$ cat src/rtl/dmem_arb_pkg.sv
// Shared types for the data-memory arbiter: widths, lock FSM states, command record.
package dmem_arb_pkg;

    localparam int NPORTS = 2;
    localparam int AW     = 13;
    localparam int DW     = 32;

    typedef enum logic [1:0] {
        ST_ARB   = 2'd0,
        ST_LOCK0 = 2'd1,
        ST_LOCK1 = 2'd2
    } arb_state_e;

    typedef struct packed {
        logic          valid;
        logic          port;
        logic          we;
        logic [AW-1:0] addr;
        logic [DW-1:0] wdata;
    } cmd_t;

    // Ports allowed to compete for a grant in a given lock state.
    function automatic logic [NPORTS-1:0] lock_mask(input arb_state_e st);
        case (st)
            ST_LOCK0: lock_mask = 2'b01;
            ST_LOCK1: lock_mask = 2'b10;
            default:  lock_mask = 2'b11;
        endcase
    endfunction

endpackage

$ cat src/rtl/dmem_arbiter_if.sv
// Bundle of both requester ports plus the memory-side signals of the arbiter.
interface dmem_arbiter_if;
    import dmem_arb_pkg::*;

    logic          req0, req1;
    logic          we0, we1;
    logic          lock0, lock1;
    logic [AW-1:0] addr0, addr1;
    logic [DW-1:0] wdata0, wdata1;
    logic          gnt0, gnt1;
    logic          rvalid0, rvalid1;
    logic [DW-1:0] rdata0, rdata1;
    logic [AW-1:0] mem_address;
    logic [DW-1:0] mem_write_data;
    logic          mem_memread, mem_memwrite;
    logic [DW-1:0] mem_read_data;

    modport slave (
        input  req0, req1, we0, we1, lock0, lock1, addr0, addr1, wdata0, wdata1,
        input  mem_read_data,
        output gnt0, gnt1, rvalid0, rvalid1, rdata0, rdata1,
        output mem_address, mem_write_data, mem_memread, mem_memwrite
    );

    modport master (
        output req0, req1, we0, we1, lock0, lock1, addr0, addr1, wdata0, wdata1,
        output mem_read_data,
        input  gnt0, gnt1, rvalid0, rvalid1, rdata0, rdata1,
        input  mem_address, mem_write_data, mem_memread, mem_memwrite
    );

endinterface

$ cat src/rtl/dmem_arb_grant.sv
// Winner select for two requesters; round-robin pointer when DMEM_ARB_RR_EN is defined,
// otherwise fixed priority to port 0.
module dmem_arb_grant
    import dmem_arb_pkg::*;
(
`ifdef DMEM_ARB_RR_EN
    input  logic              clk,
    input  logic              srst,
`endif
    input  logic [NPORTS-1:0] req_i,
    output logic [NPORTS-1:0] gnt_o
);

`ifdef DMEM_ARB_RR_EN
    logic ptr_q, ptr_d;

    always_comb begin
        gnt_o = req_i;
        ptr_d = ptr_q;
        if (req_i == 2'b11) begin
            gnt_o        = '0;
            gnt_o[ptr_q] = 1'b1;
        end
        // Pointer moves to the port that did not win this grant.
        if (gnt_o[0]) begin
            ptr_d = 1'b1;
        end else if (gnt_o[1]) begin
            ptr_d = 1'b0;
        end
    end

    always_ff @(posedge clk) begin
        if (srst) begin
            ptr_q <= 1'b0;
        end else begin
            ptr_q <= ptr_d;
        end
    end
`else
    always_comb begin
        gnt_o = req_i;
        if (req_i[0]) begin
            gnt_o[1] = 1'b0;
        end
    end
`endif

endmodule

$ cat src/rtl/dmem_arbiter.sv
// Two-port arbiter and A/M/R sequencer for the single-port data memory, with lock
// sequences for read-modify-write. DMEM_ARB_RR_EN selects round-robin contest resolution.
module dmem_arbiter
    import dmem_arb_pkg::*;
(
    input  logic          clk,
    input  logic          rst,
    dmem_arbiter_if.slave bus
);

    arb_state_e                     state_q;
    logic                           ready_q;
    cmd_t                           cmd_q, cmd_d;
    logic [NPORTS-1:0]              req_vec, eligible, gnt;
    logic [NPORTS-1:0]              rvalid_vec;
    logic [NPORTS-1:0][DW-1:0]      rdata_vec;

    assign req_vec = {bus.req1, bus.req0};

    // No grant while in reset nor in the first cycle after it is released.
    assign eligible = (rst || !ready_q) ? '0 : (req_vec & lock_mask(state_q));

    dmem_arb_grant u_grant (
`ifdef DMEM_ARB_RR_EN
        .clk   (clk),
        .srst  (rst),
`endif
        .req_i (eligible),
        .gnt_o (gnt)
    );

    assign bus.gnt0 = gnt[0];
    assign bus.gnt1 = gnt[1];

    always_comb begin
        cmd_d = '0;
        if (gnt[1]) begin
            cmd_d = '{valid: 1'b1, port: 1'b1, we: bus.we1, addr: bus.addr1, wdata: bus.wdata1};
        end else if (gnt[0]) begin
            cmd_d = '{valid: 1'b1, port: 1'b0, we: bus.we0, addr: bus.addr0, wdata: bus.wdata0};
        end
    end

    always_ff @(posedge clk) begin
        if (rst) begin
            state_q <= ST_ARB;
            ready_q <= 1'b0;
            cmd_q   <= '0;
        end else begin
            ready_q <= 1'b1;
            cmd_q   <= cmd_d;
            case (state_q)
                ST_ARB: begin
                    if (gnt[0] && bus.lock0) begin
                        state_q <= ST_LOCK0;
                    end else if (gnt[1] && bus.lock1) begin
                        state_q <= ST_LOCK1;
                    end
                end
                ST_LOCK0: begin
                    if (!bus.req0 || (gnt[0] && !bus.lock0)) begin
                        state_q <= ST_ARB;
                    end
                end
                ST_LOCK1: begin
                    if (!bus.req1 || (gnt[1] && !bus.lock1)) begin
                        state_q <= ST_ARB;
                    end
                end
                default: state_q <= ST_ARB;
            endcase
        end
    end

    // Gating with rst keeps a write sitting in stage M from committing at the reset edge.
    assign bus.mem_memwrite   = !rst && cmd_q.valid && cmd_q.we;
    assign bus.mem_memread    = !rst && cmd_q.valid && !cmd_q.we;
    assign bus.mem_address    = rst ? '0 : cmd_q.addr;
    assign bus.mem_write_data = rst ? '0 : cmd_q.wdata;

    generate
        for (genvar gi = 0; gi < NPORTS; gi++) begin : g_port
            logic          rvalid_q;
            logic [DW-1:0] rdata_q;
            logic          capture;

            assign capture = cmd_q.valid && !cmd_q.we && (cmd_q.port == 1'(gi));

            always_ff @(posedge clk) begin
                if (rst) begin
                    rvalid_q <= 1'b0;
                    rdata_q  <= '0;
                end else begin
                    rvalid_q <= capture;
                    if (capture) begin
                        rdata_q <= bus.mem_read_data;
                    end
                end
            end

            assign rvalid_vec[gi] = rst ? 1'b0 : rvalid_q;
            assign rdata_vec[gi]  = rst ? '0 : rdata_q;
        end
    endgenerate

    assign bus.rvalid0 = rvalid_vec[0];
    assign bus.rvalid1 = rvalid_vec[1];
    assign bus.rdata0  = rdata_vec[0];
    assign bus.rdata1  = rdata_vec[1];

endmodule

$ cat src/flat_wrapper.sv
// flat-port wrapper written by rule: the top's interface ports become plain ports
module dmem_arbiter_flat import dmem_arb_pkg::*;
  (clk, rst, bus_req0, bus_req1, bus_we0, bus_we1, bus_lock0, bus_lock1, bus_addr0, bus_addr1, bus_wdata0, bus_wdata1, bus_mem_read_data, bus_gnt0, bus_gnt1, bus_rvalid0, bus_rvalid1, bus_rdata0, bus_rdata1, bus_mem_address, bus_mem_write_data, bus_mem_memread, bus_mem_memwrite);
  dmem_arbiter_if bus_i ();
  input  logic clk;
  input  logic rst;
  input wire logic [$bits(bus_i.req0)-1:0] bus_req0;
  input wire logic [$bits(bus_i.req1)-1:0] bus_req1;
  input wire logic [$bits(bus_i.we0)-1:0] bus_we0;
  input wire logic [$bits(bus_i.we1)-1:0] bus_we1;
  input wire logic [$bits(bus_i.lock0)-1:0] bus_lock0;
  input wire logic [$bits(bus_i.lock1)-1:0] bus_lock1;
  input wire logic [$bits(bus_i.addr0)-1:0] bus_addr0;
  input wire logic [$bits(bus_i.addr1)-1:0] bus_addr1;
  input wire logic [$bits(bus_i.wdata0)-1:0] bus_wdata0;
  input wire logic [$bits(bus_i.wdata1)-1:0] bus_wdata1;
  input wire logic [$bits(bus_i.mem_read_data)-1:0] bus_mem_read_data;
  output wire logic [$bits(bus_i.gnt0)-1:0] bus_gnt0;
  output wire logic [$bits(bus_i.gnt1)-1:0] bus_gnt1;
  output wire logic [$bits(bus_i.rvalid0)-1:0] bus_rvalid0;
  output wire logic [$bits(bus_i.rvalid1)-1:0] bus_rvalid1;
  output wire logic [$bits(bus_i.rdata0)-1:0] bus_rdata0;
  output wire logic [$bits(bus_i.rdata1)-1:0] bus_rdata1;
  output wire logic [$bits(bus_i.mem_address)-1:0] bus_mem_address;
  output wire logic [$bits(bus_i.mem_write_data)-1:0] bus_mem_write_data;
  output wire logic [$bits(bus_i.mem_memread)-1:0] bus_mem_memread;
  output wire logic [$bits(bus_i.mem_memwrite)-1:0] bus_mem_memwrite;
  assign bus_i.req0 = bus_req0;
  assign bus_i.req1 = bus_req1;
  assign bus_i.we0 = bus_we0;
  assign bus_i.we1 = bus_we1;
  assign bus_i.lock0 = bus_lock0;
  assign bus_i.lock1 = bus_lock1;
  assign bus_i.addr0 = bus_addr0;
  assign bus_i.addr1 = bus_addr1;
  assign bus_i.wdata0 = bus_wdata0;
  assign bus_i.wdata1 = bus_wdata1;
  assign bus_i.mem_read_data = bus_mem_read_data;
  assign bus_gnt0 = bus_i.gnt0;
  assign bus_gnt1 = bus_i.gnt1;
  assign bus_rvalid0 = bus_i.rvalid0;
  assign bus_rvalid1 = bus_i.rvalid1;
  assign bus_rdata0 = bus_i.rdata0;
  assign bus_rdata1 = bus_i.rdata1;
  assign bus_mem_address = bus_i.mem_address;
  assign bus_mem_write_data = bus_i.mem_write_data;
  assign bus_mem_memread = bus_i.mem_memread;
  assign bus_mem_memwrite = bus_i.mem_memwrite;
  dmem_arbiter u_core (.clk(clk), .rst(rst), .bus(bus_i));
endmodule
$ cat config.mk
export PLATFORM = ihp-sg13g2
export DESIGN_NAME = dmem_arbiter_flat
export DESIGN_NICKNAME = d
export VERILOG_FILES = /design/src/rtl/dmem_arb_pkg.sv /design/src/rtl/dmem_arbiter_if.sv /design/src/rtl/dmem_arb_grant.sv /design/src/rtl/dmem_arbiter.sv /design/src/flat_wrapper.sv
export SDC_FILE = /design/constraint.sdc
export NUM_CORES = 1
export LEC_CHECK = 0
export ABC_AREA = 1
export BUFFER_PORTS_ARGS = -buffer_cell sg13g2_buf_2
export CORE_ASPECT_RATIO = 0.8
export CORE_MARGIN = 20
export CORE_UTILIZATION = 30
export CTS_BUF_LIST = sg13g2_buf_4
export CTS_CLUSTER_SIZE = 7
export DETAILED_ROUTE_END_ITERATION = 10
export PLACE_DENSITY = 0.61
export SLEW_MARGIN = 25
export SYNTH_ARGS = -nofsm -noshare
export SYNTH_HDL_FRONTEND = slang
export SYNTH_SLANG_ARGS = --single-unit
$ cat constraint.sdc
create_clock -name clk -period 1.5 [get_ports clk]
set_input_delay 0.45 -clock clk [delete_from_list [all_inputs] [get_ports clk]]
set_output_delay 0.45 -clock clk [all_outputs]
set_load 0.005 [all_outputs]
==> impl_metrics.tcl, run 1 <==
set metrics [dict create \
    outcome "finished, violations left" \
    violations "max-fanout violations" \
    htreeDepth 5 \
    clk-insertion-delay-late_ns 0.39 \
    pwr_density_cell_mw_per_mm2 505 \
    final_hold_viols 0 \
    crit_family "buffers and inverters" \
    area_growth_pct 42.8 \
    worstPathCellList "buf_2 > buf_8 > buf_8 > buf_4 > nor2b_1 > buf_2" \
    worst_setup_path_end_kind "output port" \
    mappedNetlistArea_mm2 0.00982 \
    floorplan.io_pins 245 \
    power.static_leakage_nw 1190 \
    cp.required_ns 1.05 \
    clkSinkCount 117 \
    pin_count_of_the_biggest_net_entering_global_routing 17 \
    fillers 2054 \
    global_route_wire_length_before_repair_um 37000 \
    hold_path.class "in2reg" \
    cp.depth 6 \
    fin_hold_ws_ns 0.224 \
    timing_max_transition_violations_final 0 \
    synth.distinct_cells 24 \
    peak_per_stage_delay_on_the_critical_path_ns 0.10 \
    p_switching_w 0.00120 \
    detailed_place_hpwl_um 20600 \
    worst_slack_ns 0.0537 \
    critPathBufInv 5 \
    maxSlewHeadroom_pct 89.3 \
    final.setup.tns_ns 0 \
    synthesis.instances 623 \
    report.final.setup_viol 0 \
    share_seq_of_total_power_pct 62.6 \
    gr-max-usage-layer "Metal2" \
    numCtsBuffers 49 \
    initial_antenna_violation_count 0 \
    dr.pass1.iters 4 \
    maximum_fanout_along_the_worst_path 8 \
    die_height_um 202 \
    global_route.usage.metal2_pct 16.7 \
    detail_route.vias_per_cell 4.53 \
    grt_util_all_layers_pct 6.78 \
    grt.metal3_usage_pct 10.9 \
    synth_seq_area_share_pct 58.4 \
    drt_drc_violations_left 0 \
    layout.nets 1193 \
    floorplan.initialDensity_pct 30.6 \
    groute.layer.metal4.usage_pct 0.0527 \
    ys.warnings.count 1 \
    avgSynthCellArea_um2 15.8 \
    power.internal_w 0.00588 \
    pins_over_their_fanout_limit 1 \
    detailedPlace.worstSlack_ns -0.00726 \
    ctsRootBufferMaster "buf_4" \
    routedWlPerCell_um 23.4 \
    worstMarginPinSlew_ns 0.268 \
    cell_with_the_largest_stage_delay_on_the_worst_path "buf_8" \
    floorplan.tapcells 0 \
    globalRouteOverflowTotal 0 \
    coreArea_mm2 0.0321 \
    rsz0062_at_grt "true" \
    path_class "in2out" \
    portBuffers 244 \
    maxCapViolCount 0 \
    power.clock.fraction_pct 29.6 \
    die_area_mm2 0.0489 \
    clk_transition_reported_paths_ns 0.04 \
    startpoint_type "input port" \
    num_vias 4856 \
    power.combinational.fraction_pct 7.8 \
    worst_hold_path.num_cells 3 \
    ys_ff_latch 117 \
    post_route_fraction_of_the_period_consumed_by_the_critical_path_pct 96.4 \
    r2r.worst_path.cells 8 \
    deepest_clock_path_buffer_count 3 \
    rrSetupSlack_ns 0.41 \
    first_global_vias 5151 \
    cts.hold.buffers_added 0 \
    floorplan.die.width_um 242 \
    place_congestion 0.592 \
    post_route_cells_drive_above_1_share_pct 32.4 \
    clock_skew_ns 0.0170 \
    finalWirelength_um 25100 \
    vdd_ir_drop_max_uv 4840 \
    drt_iter0_markers 133 \
    route.antenna.remaining_nets 0 \
    critical_path_arrival_ns 1.00 \
    layout_min_cycle_time_ns 1.45 \
    timing.fmax_mhz 691 \
    tritoncts_clock_tree "built" \
    power.switching_fraction_pct 16.9 \
    insertedDiodeCount 0 \
    core.rowCount 42 \
]
[timing repair]
item | CTS | global route
pin swaps | 1 | 0
endpoints found under the setup margin | 2 | 21
gates resized for setup | 2 | 12
setup buffers | 1 | 1
[kinds of logic (layout without fill, tap and decap cells)]
family                 Yosys count  after routing  synth area share [%]
and+or+nand+nor                209            209                  17.6
other                            1            117                0.0739
AOI/OAI and AO/OA              134            134                  12.8
buffers and inverters          162            495                  11.2
DFF                            117            117                  58.4
[placed cells by master (no fill, tap or decap), drive strengths merged]
cell,synthesis,final
nand3,4,4
tiehi,1,117
nor3,2,2
and3,1,1
nor2b,71,71
buf,38,360
or2,1,1
a21oi,43,43
dfrbpq,117,117
o21ai,69,69
and2,1,1
a22oi,22,22
nor2,51,51
nand2,78,78
inv,124,135
[metal layers]
metal,wire length (um),vias up
Metal1,-,2776
Metal4,207,0
Metal5,0,-
Metal3,10800,40
Metal2,14100,2040
[registers in the layout, summed over array words and instances (netlist names)]
name,count
u_core.cmd_q,48
u_core.state_q,2
u_core.ready_q,1
u_core.g_port.rdata_q,64
u_core.g_port.rvalid_q,2
[stage by stage]
step | instance area [um^2] | total power, W | std cells | utilization, %
finish | 14000 | 0.00708 | 1072 | 43.7
floorplan | 10700 | 0.00474 | 739 | -
detailed placement | 13200 | 0.00502 | 1010 | 41.1
global placement | 13200 | 0.00501 | 1010 | 41.1
global route | 14000 | 0.00738 | 1072 | 43.7
CTS | 14000 | 0.00714 | 1071 | 43.5
[final timing paths]
kind                           startpoint                            to
min                          bus_addr0[1]              u_core.cmd_q[33]
max                                   rst           bus_mem_address[11]
max reg2reg             u_core.state_q[1]               u_core.cmd_q[0]
min reg2reg  u_core.g_port[0].rdata_q[20]  u_core.g_port[0].rdata_q[20]
[power groups by stage]
stage,registers [W],logic (W),clock network [W]
after CTS,0.00443,0.000549,0.00216
after global placement,0.00447,0.000538,0
after floorplan,0.00447,0.000267,0
after global routing,0.00444,0.000615,0.00233
final,0.00443,0.000550,0.00210
after detailed placement,0.00448,0.000544,0
[cell type report]
cell class,count,area (um^2),area share [%]
multi-input cells,343,3000,21.4
clock inverters,11,59.9,0.427
clock buffers,49,711,5.07
flip-flops and latches,117,5730,40.9
inverters,124,691,4.93
repair buffers,311,2980,21.3
tie cells,117,849,6.05
[synth_stat cells]
cell type,number,area (um^2)
nand3_1,4,36.3
o21ai_1,69,626
inv_2,2,14.5
nand2_2,5,54.4
inv_4,1,10.9
nand2_1,73,530
inv_1,121,659
buf_1,12,87.1
and2_1,1,9.07
nor2b_1,68,617
buf_8,5,118
nor2_1,45,327
a22oi_1,22,239
buf_4,4,58.1
nor2b_2,3,38.1
buf_2,17,154
dfrbpq_1,117,5730
nor3_2,1,16.3
and3_1,1,12.7
or2_1,1,9.07
nor2_2,6,65.3
nor3_1,1,9.07
a21oi_1,43,390
tiehi,1,7.26
[worst reg2reg max path, stage delays in order (launching register included)]
cell and delay, ns:
dfrbpq_2 0.20, inv_4 0.03, nand2_2 0.03, nor2b_2 0.14, nand2_2 0.08, buf_4 0.10
buf_2 0.12, buf_1 0.15, o21ai_1 0.10
Power figures use the tool's default switching activity.
==> run 2, diff against run 1 <==
==> constraint.sdc (replaced) <==
create_clock -name clk -period 1.7 [get_ports clk]
set_input_delay 0.34 -clock clk [delete_from_list [all_inputs] [get_ports clk]]
set_output_delay 0.34 -clock clk [all_outputs]
set_load 0.005 [all_outputs]
==> run 2 against run 1 <==
- the run still ends with max-fanout violations unresolved
- via count rose by 0.41%
- clock-buffer cell count did not move
- flip-flop and latch count did not move
- register-to-register slack improved by 0.06 ns
- clock skew fell by 0.010 ns
- largest power group unchanged
- routed wire length fell by 0.39%
- combinational power fell by 18%
- critical path type unchanged
- largest cell class unchanged
- non-clock buffer count fell by 6
==> impl_metrics.tcl, run 2 (synthesis gave the netlist of run 1 again) <==
set metrics [dict create \
    pwr_density_cell_mw_per_mm2 452 \
    routed-wl-metal3_um 10800 \
    maximum_fanout_along_the_worst_path 8 \
    floorplan.io_pins 245 \
    power.static_leakage_nw 1200 \
    pin_count_of_the_biggest_net_entering_global_routing 17 \
    htreeDepth 5 \
    vdd_ir_drop_max_uv 7820 \
    clock_skew_ns 0.00661 \
    groute.layer.metal4.usage_pct 0 \
    globalRouteOverflowTotal 0 \
    layout.cells.most_common "buf_2" \
    num_vias 4876 \
    portBuffers 244 \
    path_class "in2out" \
    detailed_place_hpwl_um 20600 \
    detailed_place.area_mm2 0.0129 \
    maxSlewHeadroom_pct 90.0 \
    pins_over_their_fanout_limit 1 \
    layout_min_cycle_time_ns 1.51 \
    drt-metal2-wl_um 13900 \
    ctsRootBufferMaster "buf_4" \
    layout.nets 1187 \
    biggestRegsByFlops "u_core.g_port.rdata_q (64), u_core.cmd_q (48)" \
    gr-max-usage-layer "Metal2" \
    post_route_cells_drive_above_1_share_pct 29.8 \
    grt_util_all_layers_pct 6.73 \
    buffers_inserted_during_post_cts_setup_optimization 0 \
    cp.required_ns 1.36 \
    routedWlPerCell_um 23.4 \
    post_route_fraction_of_the_period_consumed_by_the_critical_path_pct 88.9 \
    clkSinkCount 117 \
    insertedDiodeCount 0 \
    die_area_mm2 0.0489 \
    floorplan.tapcells 0 \
    largest_register_ffs 64 \
    layout.cells.most_common_list "buf_2 (249), inv_1 (132), dfrbpq_1 (117), tiehi (117), nand2_1 (73)" \
    coreArea_mm2 0.0321 \
    clk-insertion-delay-late_ns 0.38 \
    timing_max_transition_violations_final 0 \
    route.antenna.remaining_nets 0 \
    detail_route.vias_per_cell 4.57 \
    hold_path.class "in2reg" \
    initial_antenna_violation_count 0 \
    core.rowCount 42 \
    drt_drc_violations_left 0 \
    floorplan.initialDensity_pct 30.6 \
    largest_register "u_core.g_port.rdata_q" \
    dr.pass1.iters 4 \
    numCtsBuffers 49 \
    global_route_wire_length_before_repair_um 37000 \
    postLayoutCoreUtil_pct 42.7 \
    worst_setup_path_end_kind "output port" \
    first_global_vias 5215 \
    report.final.setup_viol 0 \
    area_growth_pct 39.6 \
    cts.hold.buffers_added 0 \
    place_congestion 0.589 \
    cts_resized 0 \
    finalWirelength_um 25000 \
    critical_path_arrival_ns 1.17 \
    timing.fmax_mhz 662 \
    drt_iter0_markers 132 \
    deepest_clock_path_buffer_count 3 \
    outcome "finished, violations left" \
    fin_area_mm2 0.0137 \
    rsz0062_at_grt "false" \
    fillers 2088 \
    floorplan.die.width_um 242 \
    clk_transition_reported_paths_ns 0.04 \
    violations "max-fanout violations" \
    startpoint_type "input port" \
    worstMarginPinSlew_ns 0.251 \
    metal4_length_um 238 \
    grt.metal3_usage_pct 11.0 \
    die_height_um 202 \
    maxCapViolCount 0 \
    tritoncts_clock_tree "built" \
    final_hold_viols 0 \
    final.setup.tns_ns 0 \
    global_route.usage.metal2_pct 16.4 \
]
run 2: critical path: stages:
cell	delay (ns)
buf_2	0.12
buf_1	0.16
buf_1	0.18
buf_1	0.20
nor2b_1	0.08
buf_2	0.09
run 2: final cells by class:
cell class | instances | area (um^2) | area share (%)
Tie cell | 117 | 849 | 6.20
Timing Repair Buffer | 305 | 2690 | 19.6
Multi-Input combinational cell | 343 | 2980 | 21.7
Clock buffer | 49 | 711 | 5.19
Inverter | 124 | 684 | 4.99
Sequential cell | 117 | 5730 | 41.8
Clock inverter | 11 | 59.9 | 0.437
run 2: where the power goes:
part	switching [W]	internal, W
clock	0.000761	0.00107
combinational	0.000246	0.000207
sequential	0.0000200	0.00389
run 2: through the flow:
step,hold WS [ns],setup slack (ns),total power (W),instances
after floorplan,0.269,0.481,0.00418,739
after global placement,0.281,0.145,0.00440,1006
after detailed placement,0.286,0.145,0.00440,1006
after CTS,0.0927,0.143,0.00624,1066
after global routing,0.0650,0.0267,0.00645,1066
final,0.121,0.189,0.00619,1066
run 2: worst paths after layout:
path                           startpoint                            to  slack [ns]  cells past startpoint
max                                   rst        bus_mem_write_data[29]        0.19                      6
min reg2reg  u_core.g_port[0].rdata_q[22]  u_core.g_port[0].rdata_q[22]        0.29                      2
min                          bus_addr0[7]              u_core.cmd_q[39]        0.12                      3
max reg2reg             u_core.state_q[1]              u_core.cmd_q[24]        0.47                      7
run 2: metal layers:
| layer | vias to the layer above | share of wire [%] |
|---|---|---|
| Metal1 | 2763 | - |
| Metal2 | 2079 | 56 |
| Metal3 | 34 | 43 |
| Metal4 | 0 | 0.95 |
| Metal5 | - | 0 |
==> run 3, diff against run 2 <==
==> constraint.sdc (replaced) <==
create_clock -name clk -period 1.63 [get_ports clk]
set_input_delay 0.326 -clock clk [delete_from_list [all_inputs] [get_ports clk]]
set_output_delay 0.326 -clock clk [all_outputs]
set_load 0.005 [all_outputs]
==> run 3 against run 2 <==
- the run still ends with max-fanout violations unresolved
- routed wire length grew 1.0%
- largest power group unchanged
- first-iteration DRC count grew 26%
- non-clock buffer count shrank 1
- sequential power grew 4%
- worst hold slack lost 0.0088 ns
- combinational power grew 4%
- critical path depth is the same
- register-to-register slack lost 0.08 ns
==> impl_metrics.tcl, run 3 (synthesis gave the netlist of run 1 again) <==
set metrics [dict create \
    die_height_um 202 \
    die_area_mm2 0.0489 \
    place_congestion 0.593 \
    detailed_place.area_mm2 0.0129 \
    maximum_fanout_along_the_worst_path 8 \
    drt_drc_violations_left 0 \
    cell_with_the_largest_stage_delay_on_the_worst_path "buf_1" \
    tritoncts_clock_tree "built" \
    layout.cells.most_common "buf_2" \
    detail_route.vias_per_cell 4.64 \
    worstPathCellList "buf_2 > buf_4 > buf_1 > buf_1 > nor2b_1 > buf_2" \
    first_global_vias 5206 \
    num_vias 4941 \
    area_growth_pct 39.5 \
    peak_per_stage_delay_on_the_critical_path_ns 0.19 \
    outcome "finished, violations left" \
    report.final.setup_viol 0 \
    cts.hold.buffers_added 0 \
    layout.area.seq_mm2 0.00573 \
    post_route_cells_drive_above_1_share_pct 30.0 \
    area_of_the_multi_input_gates_mm2 0.00298 \
    drt-metal2-wl_um 14200 \
    instances_no_fill 1065 \
    coreArea_mm2 0.0321 \
    highest_routed_metal_layer "Metal4" \
    htreeDepth 5 \
    fillers 2066 \
    floorplan.io_pins 245 \
    cts_resized 0 \
    layout.nets 1186 \
    ctsRootBufferMaster "buf_4" \
    maxCapViolCount 0 \
    routedWlPerCell_um 23.7 \
    biggestRegsByFlops "u_core.g_port.rdata_q (64), u_core.cmd_q (48)" \
    vdd_ir_drop_max_uv 8010 \
    dpl.cell_count 1005 \
    finalWirelength_um 25200 \
    layout_min_cycle_time_ns 1.45 \
    rsz0062_at_grt "false" \
    global_route_wire_length_before_repair_um 37400 \
    final.setup.tns_ns 0 \
    startpoint_type "input port" \
    violations "max-fanout violations" \
    critPathBufInv 5 \
    insertedDiodeCount 0 \
    floorplan.initialDensity_pct 30.6 \
    numCtsBuffers 49 \
    clock_skew_ns 0.0115 \
    worst_setup_path_end_kind "output port" \
    clkSinkCount 117 \
    critical_path_arrival_ns 1.12 \
    grt_util_all_layers_pct 6.84 \
    route.antenna.remaining_nets 0 \
    pin_count_of_the_biggest_net_entering_global_routing 17 \
    detailed_place_hpwl_um 20700 \
    crit_family "buffers and inverters" \
    initial_antenna_violation_count 0 \
    fin_area_mm2 0.0137 \
    dr.pass1.iters 4 \
    final_hold_viols 0 \
    power.static_leakage_nw 1200 \
    floorplan.die.width_um 242 \
    portBuffers 244 \
    drt_iter0_markers 166 \
    metal4_length_um 178 \
    largest_register "u_core.g_port.rdata_q" \
    maxSlewHeadroom_pct 91.9 \
    largest_register_ffs 64 \
    layout.cells.most_common_list "buf_2 (249), inv_1 (132), dfrbpq_1 (117), tiehi (117), nand2_1 (73)" \
    post_route_fraction_of_the_period_consumed_by_the_critical_path_pct 88.9 \
    timing.fmax_mhz 690 \
    path_class "in2out" \
    pins_over_their_fanout_limit 1 \
    clk_transition_reported_paths_ns 0.04 \
    globalRouteOverflowTotal 0 \
    cp.required_ns 1.30 \
    routed-wl-metal3_um 10900 \
    worstMarginPinSlew_ns 0.203 \
    hold_path.class "in2reg" \
    buffers_inserted_during_post_cts_setup_optimization 0 \
    core.rowCount 42 \
    pwr_density_cell_mw_per_mm2 472 \
    floorplan.tapcells 0 \
    timing_max_transition_violations_final 0 \
    clk-insertion-delay-late_ns 0.38 \
    deepest_clock_path_buffer_count 3 \
]
-- run 3: worst min-delay path: cells and delay by family --
family | cells | cell delay (ns)
buffers and inverters | 1 | 0.06
AOI/OAI and AO/OA | 1 | 0.04
and+or+nand+nor | 1 | 0.04
-- run 3: routing by layer --
| metal | up-vias | global-route usage, % |
|---|---|---|
| Metal1 | 2767 | - |
| Metal2 | 2141 | 16.9 |
| Metal3 | 33 | 11.0 |
| Metal4 | 0 | 0 |
| Metal5 | - | 0 |
-- run 3: worst paths after layout --
path                                start                      endpoint  slack, ns  cells after the start
min                        bus_wdata0[20]              u_core.cmd_q[20]       0.11                      3
max reg2reg              u_core.cmd_q[47]  u_core.g_port[0].rdata_q[29]       0.39                      9
min reg2reg  u_core.g_port[1].rdata_q[20]  u_core.g_port[1].rdata_q[20]       0.29                      2
max                                   rst            bus_mem_address[0]       0.18                      6
-- run 3: per-stage QoR --
step | hold slack, ns | power (W) | worst slack [ns] | util (%)
after CTS | 0.0834 | 0.00653 | 0.131 | 42.7
after global routing | 0.0561 | 0.00676 | 0.0291 | 42.7
after global placement | 0.279 | 0.00459 | 0.160 | 40.3
after detailed placement | 0.284 | 0.00459 | 0.141 | 40.3
after floorplan | 0.269 | 0.00436 | 0.439 | -
final | 0.113 | 0.00647 | 0.182 | 42.7
-- run 3: power by group --
| group | total, W | switching (W) | internal (W) |
|---|---|---|---|
| Combinational | 0.000472 | 0.000257 | 0.000215 |
| Clock | 0.00192 | 0.000801 | 0.00111 |
| Sequential | 0.00408 | 0.0000226 | 0.00406 |
-- run 3: area by class of cell --
| class | instances | area share [%] |
|---|---|---|
| Sequential cell | 117 | 41.9 |
| Multi-Input combinational cell | 343 | 21.8 |
| Timing Repair Buffer | 304 | 19.6 |
| Tie cell | 117 | 6.20 |
| Clock buffer | 49 | 5.19 |
| Inverter | 124 | 4.99 |
| Clock inverter | 11 | 0.437 |
